--- config.mk ---
export PLATFORM = asap7
export DESIGN_NAME = ps2_keyboard_rx
export DESIGN_NICKNAME = d
export VERILOG_FILES = /design/src/rtl/ps2_keyboard_rx.sv
export SDC_FILE = /design/constraint.sdc
export NUM_CORES = 1
export LEC_CHECK = 0
export BUFFER_PORTS_ARGS = -buffer_cell BUFx2_ASAP7_75t_R
export CAP_MARGIN = 20
export CORE_MARGIN = 0.5
export CORE_UTILIZATION = 25
export CORNER = BC
export CTS_CLUSTER_DIAMETER = 10
export CTS_CLUSTER_SIZE = 16
export DETAILED_ROUTE_END_ITERATION = 10
export PLACE_DENSITY = 0.47
export REMOVE_ABC_BUFFERS = 1
export SLEW_MARGIN = 20
export SYNTH_ARGS = -nofsm -noshare
export SYNTH_HDL_FRONTEND = slang
export SYNTH_SLANG_ARGS = --single-unit
--- constraint.sdc ---
# times in ps, capacitances in fF
create_clock -name kbdi_clk -period 300 [get_ports kbdi_clk]
set_clock_uncertainty 10 [all_clocks]
set_input_delay 60 -clock kbdi_clk [delete_from_list [all_inputs] [get_ports kbdi_clk]]
set_output_delay 60 -clock kbdi_clk [all_outputs]
set_load 0.5 [all_outputs]
--- src/rtl/ps2_keyboard_rx.sv ---
// ps2_keyboard_rx: PS/2 device-to-host deframer feeding a scan-code FIFO with level ready and strobe pop.
module ps2_keyboard_rx #(
    parameter int FIFO_DEPTH     = 4,
    parameter int TIMEOUT_CYCLES = 50000
) (
    input  logic       kbdi_clk,
    input  logic       kbdi_rst,
    input  logic       kbdi_ps2_clk,
    input  logic       kbdi_ps2_data,
    input  logic       kbdi_rdn,
    output logic       kbdo_data_ready,
    output logic [7:0] kbdo_scan_code,
    output logic       kbdo_frame_err,
    output logic       kbdo_overflow
);
    localparam int AW = $clog2(FIFO_DEPTH);
    localparam int TW = $clog2(TIMEOUT_CYCLES);
    localparam logic [AW:0] FULL_CNT = (AW+1)'(FIFO_DEPTH);
    localparam logic [TW-1:0] TO_LAST = TW'(TIMEOUT_CYCLES - 1);

    typedef enum logic {IDLE, RECV} state_t;

    state_t        state;
    logic [1:0]    clk_sync, data_sync;
    logic          clk_prev, parity;
    logic [3:0]    bit_cnt;
    logic [7:0]    shift_reg;
    logic [TW-1:0] timeout;
    logic [7:0]    mem [FIFO_DEPTH];
    logic [AW-1:0] rd_ptr, wr_ptr, rd_nxt;
    logic [AW:0]   count;
    logic          fall, ps2_bit, frame_ok, push, pop, full, wr_en;
    logic [7:0]    head_nxt;

    assign fall     = clk_prev & ~clk_sync[1];
    assign ps2_bit  = data_sync[1];
    assign frame_ok = ps2_bit & ^{shift_reg, parity};
    assign push     = state == RECV && fall && bit_cnt == 4'd10 && frame_ok;
    assign full     = count == FULL_CNT;
    assign pop      = ~kbdi_rdn && |count;
    assign wr_en    = push && (!full || pop);
    assign rd_nxt   = rd_ptr + 1'b1;
    assign kbdo_data_ready = |count;
    // The head register keeps the last popped code once the FIFO drains.
    assign head_nxt = pop ? (|count[AW:1] ? mem[rd_nxt] : (push ? shift_reg : kbdo_scan_code))
                          : ((push && ~|count) ? shift_reg : kbdo_scan_code);

    always_ff @(posedge kbdi_clk or negedge kbdi_rst) begin
        if (!kbdi_rst) begin
            state          <= IDLE;
            clk_sync       <= 2'b11;
            data_sync      <= 2'b11;
            clk_prev       <= 1'b1;
            bit_cnt        <= '0;
            shift_reg      <= '0;
            parity         <= 1'b0;
            timeout        <= '0;
            kbdo_frame_err <= 1'b0;
        end else begin
            clk_sync       <= {clk_sync[0], kbdi_ps2_clk};
            data_sync      <= {data_sync[0], kbdi_ps2_data};
            clk_prev       <= clk_sync[1];
            kbdo_frame_err <= 1'b0;
            if (state == IDLE) begin
                timeout <= '0;
                if (fall && !ps2_bit) begin
                    state   <= RECV;
                    bit_cnt <= 4'd1;
                end
            end else if (fall) begin
                timeout <= '0;
                bit_cnt <= bit_cnt + 4'd1;
                if (bit_cnt <= 4'd8) shift_reg <= {ps2_bit, shift_reg[7:1]};
                if (bit_cnt == 4'd9) parity <= ps2_bit;
                if (bit_cnt == 4'd10) begin
                    state          <= IDLE;
                    bit_cnt        <= '0;
                    kbdo_frame_err <= !frame_ok;
                end
            end else if (timeout == TO_LAST) begin
                state          <= IDLE;
                bit_cnt        <= '0;
                timeout        <= '0;
                kbdo_frame_err <= 1'b1;
            end else begin
                timeout <= timeout + 1'b1;
            end
        end
    end

    always_ff @(posedge kbdi_clk) begin
        if (wr_en) mem[wr_ptr] <= shift_reg;
    end

    always_ff @(posedge kbdi_clk or negedge kbdi_rst) begin
        if (!kbdi_rst) begin
            rd_ptr         <= '0;
            wr_ptr         <= '0;
            count          <= '0;
            kbdo_scan_code <= '0;
            kbdo_overflow  <= 1'b0;
        end else begin
            if (wr_en) wr_ptr <= wr_ptr + 1'b1;
            if (pop) rd_ptr <= rd_nxt;
            count          <= count + {{AW{1'b0}}, wr_en} - {{AW{1'b0}}, pop};
            kbdo_scan_code <= head_nxt;
            if (push && full && !pop) kbdo_overflow <= 1'b1;
        end
    end
endmodule

==> results.py, run 1 <==
metrics = {
    "sta": {
        "timing.final.max_slew_violations": 0,
        "slew_headroom": 0.732,
        "finalWorstPathRequiredPeriod_ps": 280,
        "clock.fmax_ghz": 3.57,
        "slew_at_the_pin_closest_to_its_max_slew_limit_ps": 85.8,
        "hold_ws_ps": 10.1,
        "period_share": 0.933,
        "post-route-worst-setup-slack_ps": 20.0,
        "rsz0062_at_grt": "false",
        "setup_tns_ps": 0,
        "finalHoldViolations": 0,
        "finalSetupViolations": 0,
    },
    "route": {
        "drtIter0Drc": 82,
        "drc_errors": 0,
        "m3RoutedLength_um": 514,
        "route.m4.wl_um": 53,
        "post_detailed_route_via_to_cell_ratio": 6.25,
        "vias": 3776,
        "m2_length_um": 456,
        "drt_pre_antenna_iters": 2,
        "drtAntennaViolNets": 0,
        "totalWireLength_um": 1040,
        "detail_route.wl_per_cell_um": 1.73,
    },
    "logic_synthesis": {
        "top_reg_cell_synth": "DFFASRHQNx1_ASAP7_75t_R",
        "netlist.top_cell.by_area": "DFFASRHQNx1_ASAP7_75t_R",
        "synth.cells.most_frequent": "NAND2x1_ASAP7_75t_R, DFFASRHQNx1_ASAP7_75t_R, INVx1_ASAP7_75t_R",
        "synth.most_common_cell": "NAND2x1_ASAP7_75t_R",
        "synthesis.instances": 415,
        "netlist.area_leader.share": 0.334,
        "syn_area_um2": 59.0,
        "synth-seq-area-share": 0.492,
        "yosys_register_bits": 84,
        "netlist_top_cells_area": "DFFASRHQNx1_ASAP7_75t_R, DFFHQNx1_ASAP7_75t_R, NAND2x1_ASAP7_75t_R, OA21x2_ASAP7_75t_R, OA211x2_ASAP7_75t_R",
        "synthArstFlopShare": 0.619,
        "syn_avg_cell_area_um2": 0.142,
        "ys_types": 28,
        "synth-warning-count": 1,
    },
    "floorplanning": {
        "io_pins": 16,
        "dieArea_um2": 268,
        "num_rows": 56,
        "starting_utilization_of_the_core_area": 0.255,
        "die_x_um": 16.4,
        "die_height_um": 16.4,
        "core_area_um2": 231,
    },
    "status": {
        "run_status": "finished clean",
    },
    "min_path": {
        "min-delay-path-class": "in -> reg",
    },
    "pwr": {
        "peak_vdd_ir_mv": 7.03,
        "power_density_over_the_cells_nw_per_um2": 22900,
        "p_leak_nw": 35.4,
        "power_mw": 1.55,
    },
    "clock_tree": {
        "post_cts.repair.setup_buffers": 0,
        "cts-buffers-inserted": 9,
        "clk-insertion-delay-late_ps": 49,
        "ctsLongestPathBuffers": 2,
        "clock_sink_count": 84,
        "clk_pin_slew_ps": 20,
        "htree_levels": 3,
        "cts.hold.buffers_added": 2,
        "tritoncts": "built",
        "cts_resized": 0,
        "cts.root.buffer_cell": "BUFx4_ASAP7_75t_R",
    },
    "cells_and_area": {
        "antenna-diode-count": 0,
        "final_core_util": 0.292,
        "layout.cells.non_filler": 604,
        "footprint_of_the_flip_flops_and_latches_um2": 29.0,
        "top_regs": "mem: 32 flops, timeout: 16 flops",
        "nFillCells": 1047,
        "multiInputGateArea_um2": 26.2,
        "post-route-cell-area_um2": 67.5,
        "number_of_nets_in_the_layout": 493,
        "registers.top_by_ff_count": "mem",
        "drive_gt1_frac": 0.305,
        "synthToLayoutAreaGrowth_pct": 14.4,
        "largest_register_ff_count": 32,
    },
    "critical_path": {
        "critPathKind": "reg -> reg",
        "cp.required_ps": 325,
        "setup.worst_path.start_class": "flip-flop",
        "critPathArrivalTime_ps": 305,
        "critPathMaxFanout": 5,
        "crit_path_end_kind": "flip-flop",
    },
    "placed_design": {
        "place_area_um2": 65.1,
        "place.detailed.instances": 586,
        "post-dp-hpwl_um": 723,
        "placement.io_buffers": 15,
        "pre_cts_ws_ps": 24.8,
        "globalplace.congestion": 0.528,
    },
    "run": {
        "maxCapViolCount": 0,
    },
    "global_route": {
        "grt_max_degree": 21,
        "first_pass_grt_wire_length_um": 1700,
        "grt_use_total": 0.0503,
        "overflow": 0,
        "vias_in_the_first_global_route": 3519,
    },
}
report_power, final:
group	leakage [nW]	internal, mW	switching, mW	total, mW
Sequential	11.1	0.482	0.0720	0.554
Combinational	22.4	0.324	0.335	0.659
Clock	1.90	0.175	0.157	0.332
Total	35.4	0.982	0.564	1.55
cell type report:
| class | instances | share of cell area |
|---|---|---|
| Tie cell | 52 | 0.0337 |
| Timing Repair Buffer | 28 | 0.0326 |
| Multi-Input combinational cell | 260 | 0.388 |
| Tap cell | 112 | 0.0484 |
| Clock inverter | 4 | 0.00454 |
| Inverter | 52 | 0.0337 |
| Sequential cell | 84 | 0.430 |
| Clock buffer | 12 | 0.0283 |
worst paths after layout:
path / cells after the start / endpoint / slack (ps) / startpoint
setup / recovery: 7 / timeout[15] / 20 / timeout[1]
hold / removal: 2 / data_sync[0] / 10 / kbdi_ps2_data
setup reg to reg: 7 / timeout[15] / 20 / timeout[1]
hold reg to reg: 1 / clk_sync[1] / 21 / clk_sync[0]
max in group asynchronous: 2 / timeout[11] / 211 / kbdi_rst
min in group asynchronous: 1 / wr_ptr[1] / 11 / kbdi_rst
kinds of logic (layout without fill, tap and decap cells):
group	count (synthesis)	after routing	share of synthesized area
xor+xnor	16	16	0.0440
simple gates	143	143	0.217
flops	84	84	0.492
other cells	1	52	0.000741
fa+ha+maj	1	1	0.00346
compound gates	100	100	0.180
buf+inv	70	96	0.0628
per-layer routing:
layer,vias up,GRT usage,part of all wire
M7,-,0,0
M3,120,0.0981,0.49
M6,0,0,0
M5,0,0.0133,0.017
M1,1459,-,-
M4,19,0.0155,0.051
M2,2178,0.119,0.44
cells in the final DEF, fill, tap and decap left out, drive strengths merged, types with 6 or more instances in the layout:
cell	Yosys	routed
NAND2	65	65
INV	52	56
DFFASRHQN	52	52
TIEHI	1	52
OA21	47	47
BUF	18	40
DFFHQN	32	32
OA211	25	25
AND3	19	19
OR3	17	17
AO21	16	16
OR2	14	14
XNOR2	13	13
OR4	7	7
NOR2	7	7
AND2	7	7
OAI21	6	6
worst max-delay path, cell delays in order, from the launching register on:
cell and delay, ps:
DFFASRHQNx1_ASAP7_75t_R 54, OR4x1_ASAP7_75t_R 32, OR5x1_ASAP7_75t_R 44, OR4x1_ASAP7_75t_R 37
OR3x1_ASAP7_75t_R 32, OR3x1_ASAP7_75t_R 29, XNOR2x1_ASAP7_75t_R 12, AND2x4_ASAP7_75t_R 15
No activity file was read; power rests on OpenSTA's default activity.
==> inputs of run 2 (changes only) <==
--- a/config.mk
+++ b/config.mk
@@ -8,12 +8,13 @@
 export BUFFER_PORTS_ARGS = -buffer_cell BUFx2_ASAP7_75t_R
 export CAP_MARGIN = 20
 export CORE_MARGIN = 0.5
-export CORE_UTILIZATION = 25
+export CORE_UTILIZATION = 31
 export CORNER = BC
+export CTS_BUF_LIST = BUFx8_ASAP7_75t_R
 export CTS_CLUSTER_DIAMETER = 10
 export CTS_CLUSTER_SIZE = 16
 export DETAILED_ROUTE_END_ITERATION = 10
-export PLACE_DENSITY = 0.47
+export PLACE_DENSITY = 0.54
 export REMOVE_ABC_BUFFERS = 1
 export SLEW_MARGIN = 20
 export SYNTH_ARGS = -nofsm -noshare
==> run 2 against run 1 <==
Against the previous run:
- routed wire length is 0.67% lower
- core utilization is 7.0 points higher
- register-to-register slack hardly changed
- setup slack better by 1.5 ps
- sequential share of layout area is 0.24 points higher
- largest cell class unchanged
==> results.py, run 2 (synthesized netlist as in run 1, its figures left out) <==
metrics = {
    "cells_and_area": {
        "top_regs": "mem: 32 flops, timeout: 16 flops",
        "registers.top_by_ff_count": "mem",
        "post-route-cell-area_um2": 67.1,
        "drive_gt1_frac": 0.301,
        "layout.cells.non_filler": 589,
        "nFillCells": 898,
        "mostFrequentLayoutCell": "NAND2x1_ASAP7_75t_R",
        "number_of_nets_in_the_layout": 490,
        "most-common-layout-cells": "NAND2x1_ASAP7_75t_R, INVx1_ASAP7_75t_R, DFFASRHQNx1_ASAP7_75t_R, TIEHIx1_ASAP7_75t_R, OA21x2_ASAP7_75t_R",
        "largest_register_ff_count": 32,
        "antenna-diode-count": 0,
        "synthToLayoutAreaGrowth_pct": 13.7,
    },
    "critical_path": {
        "cp_num_buf_inv": 0,
        "cpLargestDelayFamily": "simple AND/OR/NAND/NOR gates",
        "worst_path_largest_cell_delay_ps": 52,
        "setup.worst_path.start_class": "flip-flop",
        "critPathKind": "reg -> reg",
        "critPathArrivalTime_ps": 297,
        "critPathMaxFanout": 5,
        "rr_startpoint": "timeout[1]",
        "crit_path_end_kind": "flip-flop",
        "cells_along_the_critical_path": "OR4x1, OR5x1, OR4x1, OR3x1, OR3x1, XNOR2x1, AND2x4",
        "cp.required_ps": 318,
        "worstSetupStartpoint": "timeout[1]",
        "crit_path_top_delay_cell": "DFFASRHQNx1_ASAP7_75t_R",
    },
    "clock_tree": {
        "clock_sink_count": 84,
        "ctsLongestPathBuffers": 2,
        "tritoncts": "built",
        "htree_levels": 3,
        "clk_pin_slew_ps": 15,
        "cts.root.buffer_cell": "BUFx8_ASAP7_75t_R",
        "clk-insertion-delay-late_ps": 42,
        "cts_resized": 0,
        "cts-buffers-inserted": 9,
        "post_cts.repair.setup_buffers": 0,
        "cts.hold.buffers_added": 0,
    },
    "sta": {
        "setup_tns_ps": 0,
        "hold_ws_ps": 5.17,
        "rsz0062_at_grt": "false",
        "timing.final.max_slew_violations": 0,
        "finalHoldViolations": 0,
        "slew_at_the_pin_closest_to_its_max_slew_limit_ps": 91.3,
        "period_share": 0.928,
        "post-route-worst-setup-slack_ps": 21.5,
        "clock.fmax_ghz": 3.59,
        "finalWorstPathRequiredPeriod_ps": 278,
        "slew_headroom": 0.715,
        "finalSetupViolations": 0,
    },
    "route": {
        "detail_route.wl_per_cell_um": 1.76,
        "post_detailed_route_via_to_cell_ratio": 6.34,
        "drt_pre_antenna_iters": 4,
        "drc_errors": 0,
        "vias": 3734,
        "drtIter0Drc": 63,
        "totalWireLength_um": 1040,
        "drtAntennaViolNets": 0,
    },
    "pwr": {
        "peak_vdd_ir_mv": 5.82,
        "internal-power_mw": 0.960,
        "power.share.sequential": 0.366,
        "power.clock.fraction": 0.210,
        "power_density_over_the_cells_nw_per_um2": 22900,
        "total_switching_power_mw": 0.577,
        "power.share.switching": 0.375,
        "combPwrFrac": 0.424,
        "p_leak_nw": 35.2,
    },
    "floorplanning": {
        "die_height_um": 14.8,
        "dieArea_um2": 219,
        "num_rows": 50,
        "starting_utilization_of_the_core_area": 0.319,
        "core_area_um2": 185,
        "die_x_um": 14.8,
        "io_pins": 16,
    },
    "placed_design": {
        "place_area_um2": 64.7,
        "placement.io_buffers": 15,
        "pre_cts_ws_ps": 24.3,
        "post-dp-hpwl_um": 702,
        "place.detailed.instances": 573,
        "globalplace.congestion": 0.548,
    },
    "global_route": {
        "first_pass_grt_wire_length_um": 1700,
        "vias_in_the_first_global_route": 3478,
        "overflow": 0,
        "grt_max_degree": 33,
        "grt_use_total": 0.0625,
    },
    "min_path": {
        "hold_path.startpoint": "kbdi_ps2_clk",
        "min-delay-path-class": "in -> reg",
    },
    "run": {
        "maxCapViolCount": 0,
    },
    "status": {
        "run_status": "finished clean",
    },
}
## run 2: cell types whose count changed in the layout (fill, tap and decap cells not counted)
cell                      change
BUFx3_ASAP7_75t_R             -1
BUFx2_ASAP7_75t_R             -2
INVx3_ASAP7_75t_R             -1
BUFx4_ASAP7_75t_R             -9
BUFx24_ASAP7_75t_R            -2
BUFx4f_ASAP7_75t_R            -1
CKINVDCx5p33_ASAP7_75t_R      +1
INVx6_ASAP7_75t_R             +1
INVx4_ASAP7_75t_R             +2
BUFx8_ASAP7_75t_R             +9
## run 2: stage by stage
| stage | utilization | power [mW] |
|---|---|---|
| after floorplan | - | 1.12 |
| after global placement | 0.349 | 1.22 |
| after detailed placement | 0.349 | 1.23 |
| after CTS | 0.362 | 1.55 |
| after global routing | 0.362 | 1.60 |
| final | 0.362 | 1.54 |
## run 2: layout make-up
| class | count | area, µm² | area share |
|---|---|---|---|
| clock buffers | 9 | 1.57 | 0.0235 |
| inverters | 52 | 2.27 | 0.0339 |
| flip-flops and latches | 84 | 29.0 | 0.433 |
| clock inverters | 7 | 0.846 | 0.0126 |
| repair buffers | 25 | 1.97 | 0.0293 |
| tie cells | 52 | 2.27 | 0.0339 |
| multi-input cells | 260 | 26.2 | 0.390 |
| well taps | 100 | 2.92 | 0.0435 |
## run 2: worst paths after layout
check	cells after the start	slack, ps	endpoint
worst max register to register	7	22	timeout[15]
max in group asynchronous	2	195	rd_ptr[0]
worst max-delay path	7	22	timeout[15]
min in group asynchronous	1	20	wr_ptr[1]
worst min register to register	1	20	data_sync[1]
worst min-delay path	1	5	clk_sync[0]
## run 2: per-layer routing
layer	wire, µm	GRT usage
M7	0	0
M6	0	0
M5	19	0.0180
M4	46	0.0163
M3	512	0.122
M2	457	0.149
## run 2: worst register-to-register path, stage delays in order, from the launching register on
cell and delay [ps]:
DFFASRHQNx1_ASAP7_75t_R 52, OR4x1_ASAP7_75t_R 33, OR5x1_ASAP7_75t_R 45, OR4x1_ASAP7_75t_R 38, OR3x1_ASAP7_75t_R 32, OR3x1_ASAP7_75t_R 29, XNOR2x1_ASAP7_75t_R 11, AND2x4_ASAP7_75t_R 15
## run 2: power by group through the flow
stage / combinational (mW) / clock [mW] / sequential (mW)
6_report: 0.651 / 0.323 / 0.563
5_1_grt: 0.685 / 0.342 / 0.569
4_1_cts: 0.657 / 0.329 / 0.564
3_5_place_dp: 0.654 / 0 / 0.575
3_3_place_gp: 0.651 / 0 / 0.574
2_1_floorplan: 0.531 / 0 / 0.585
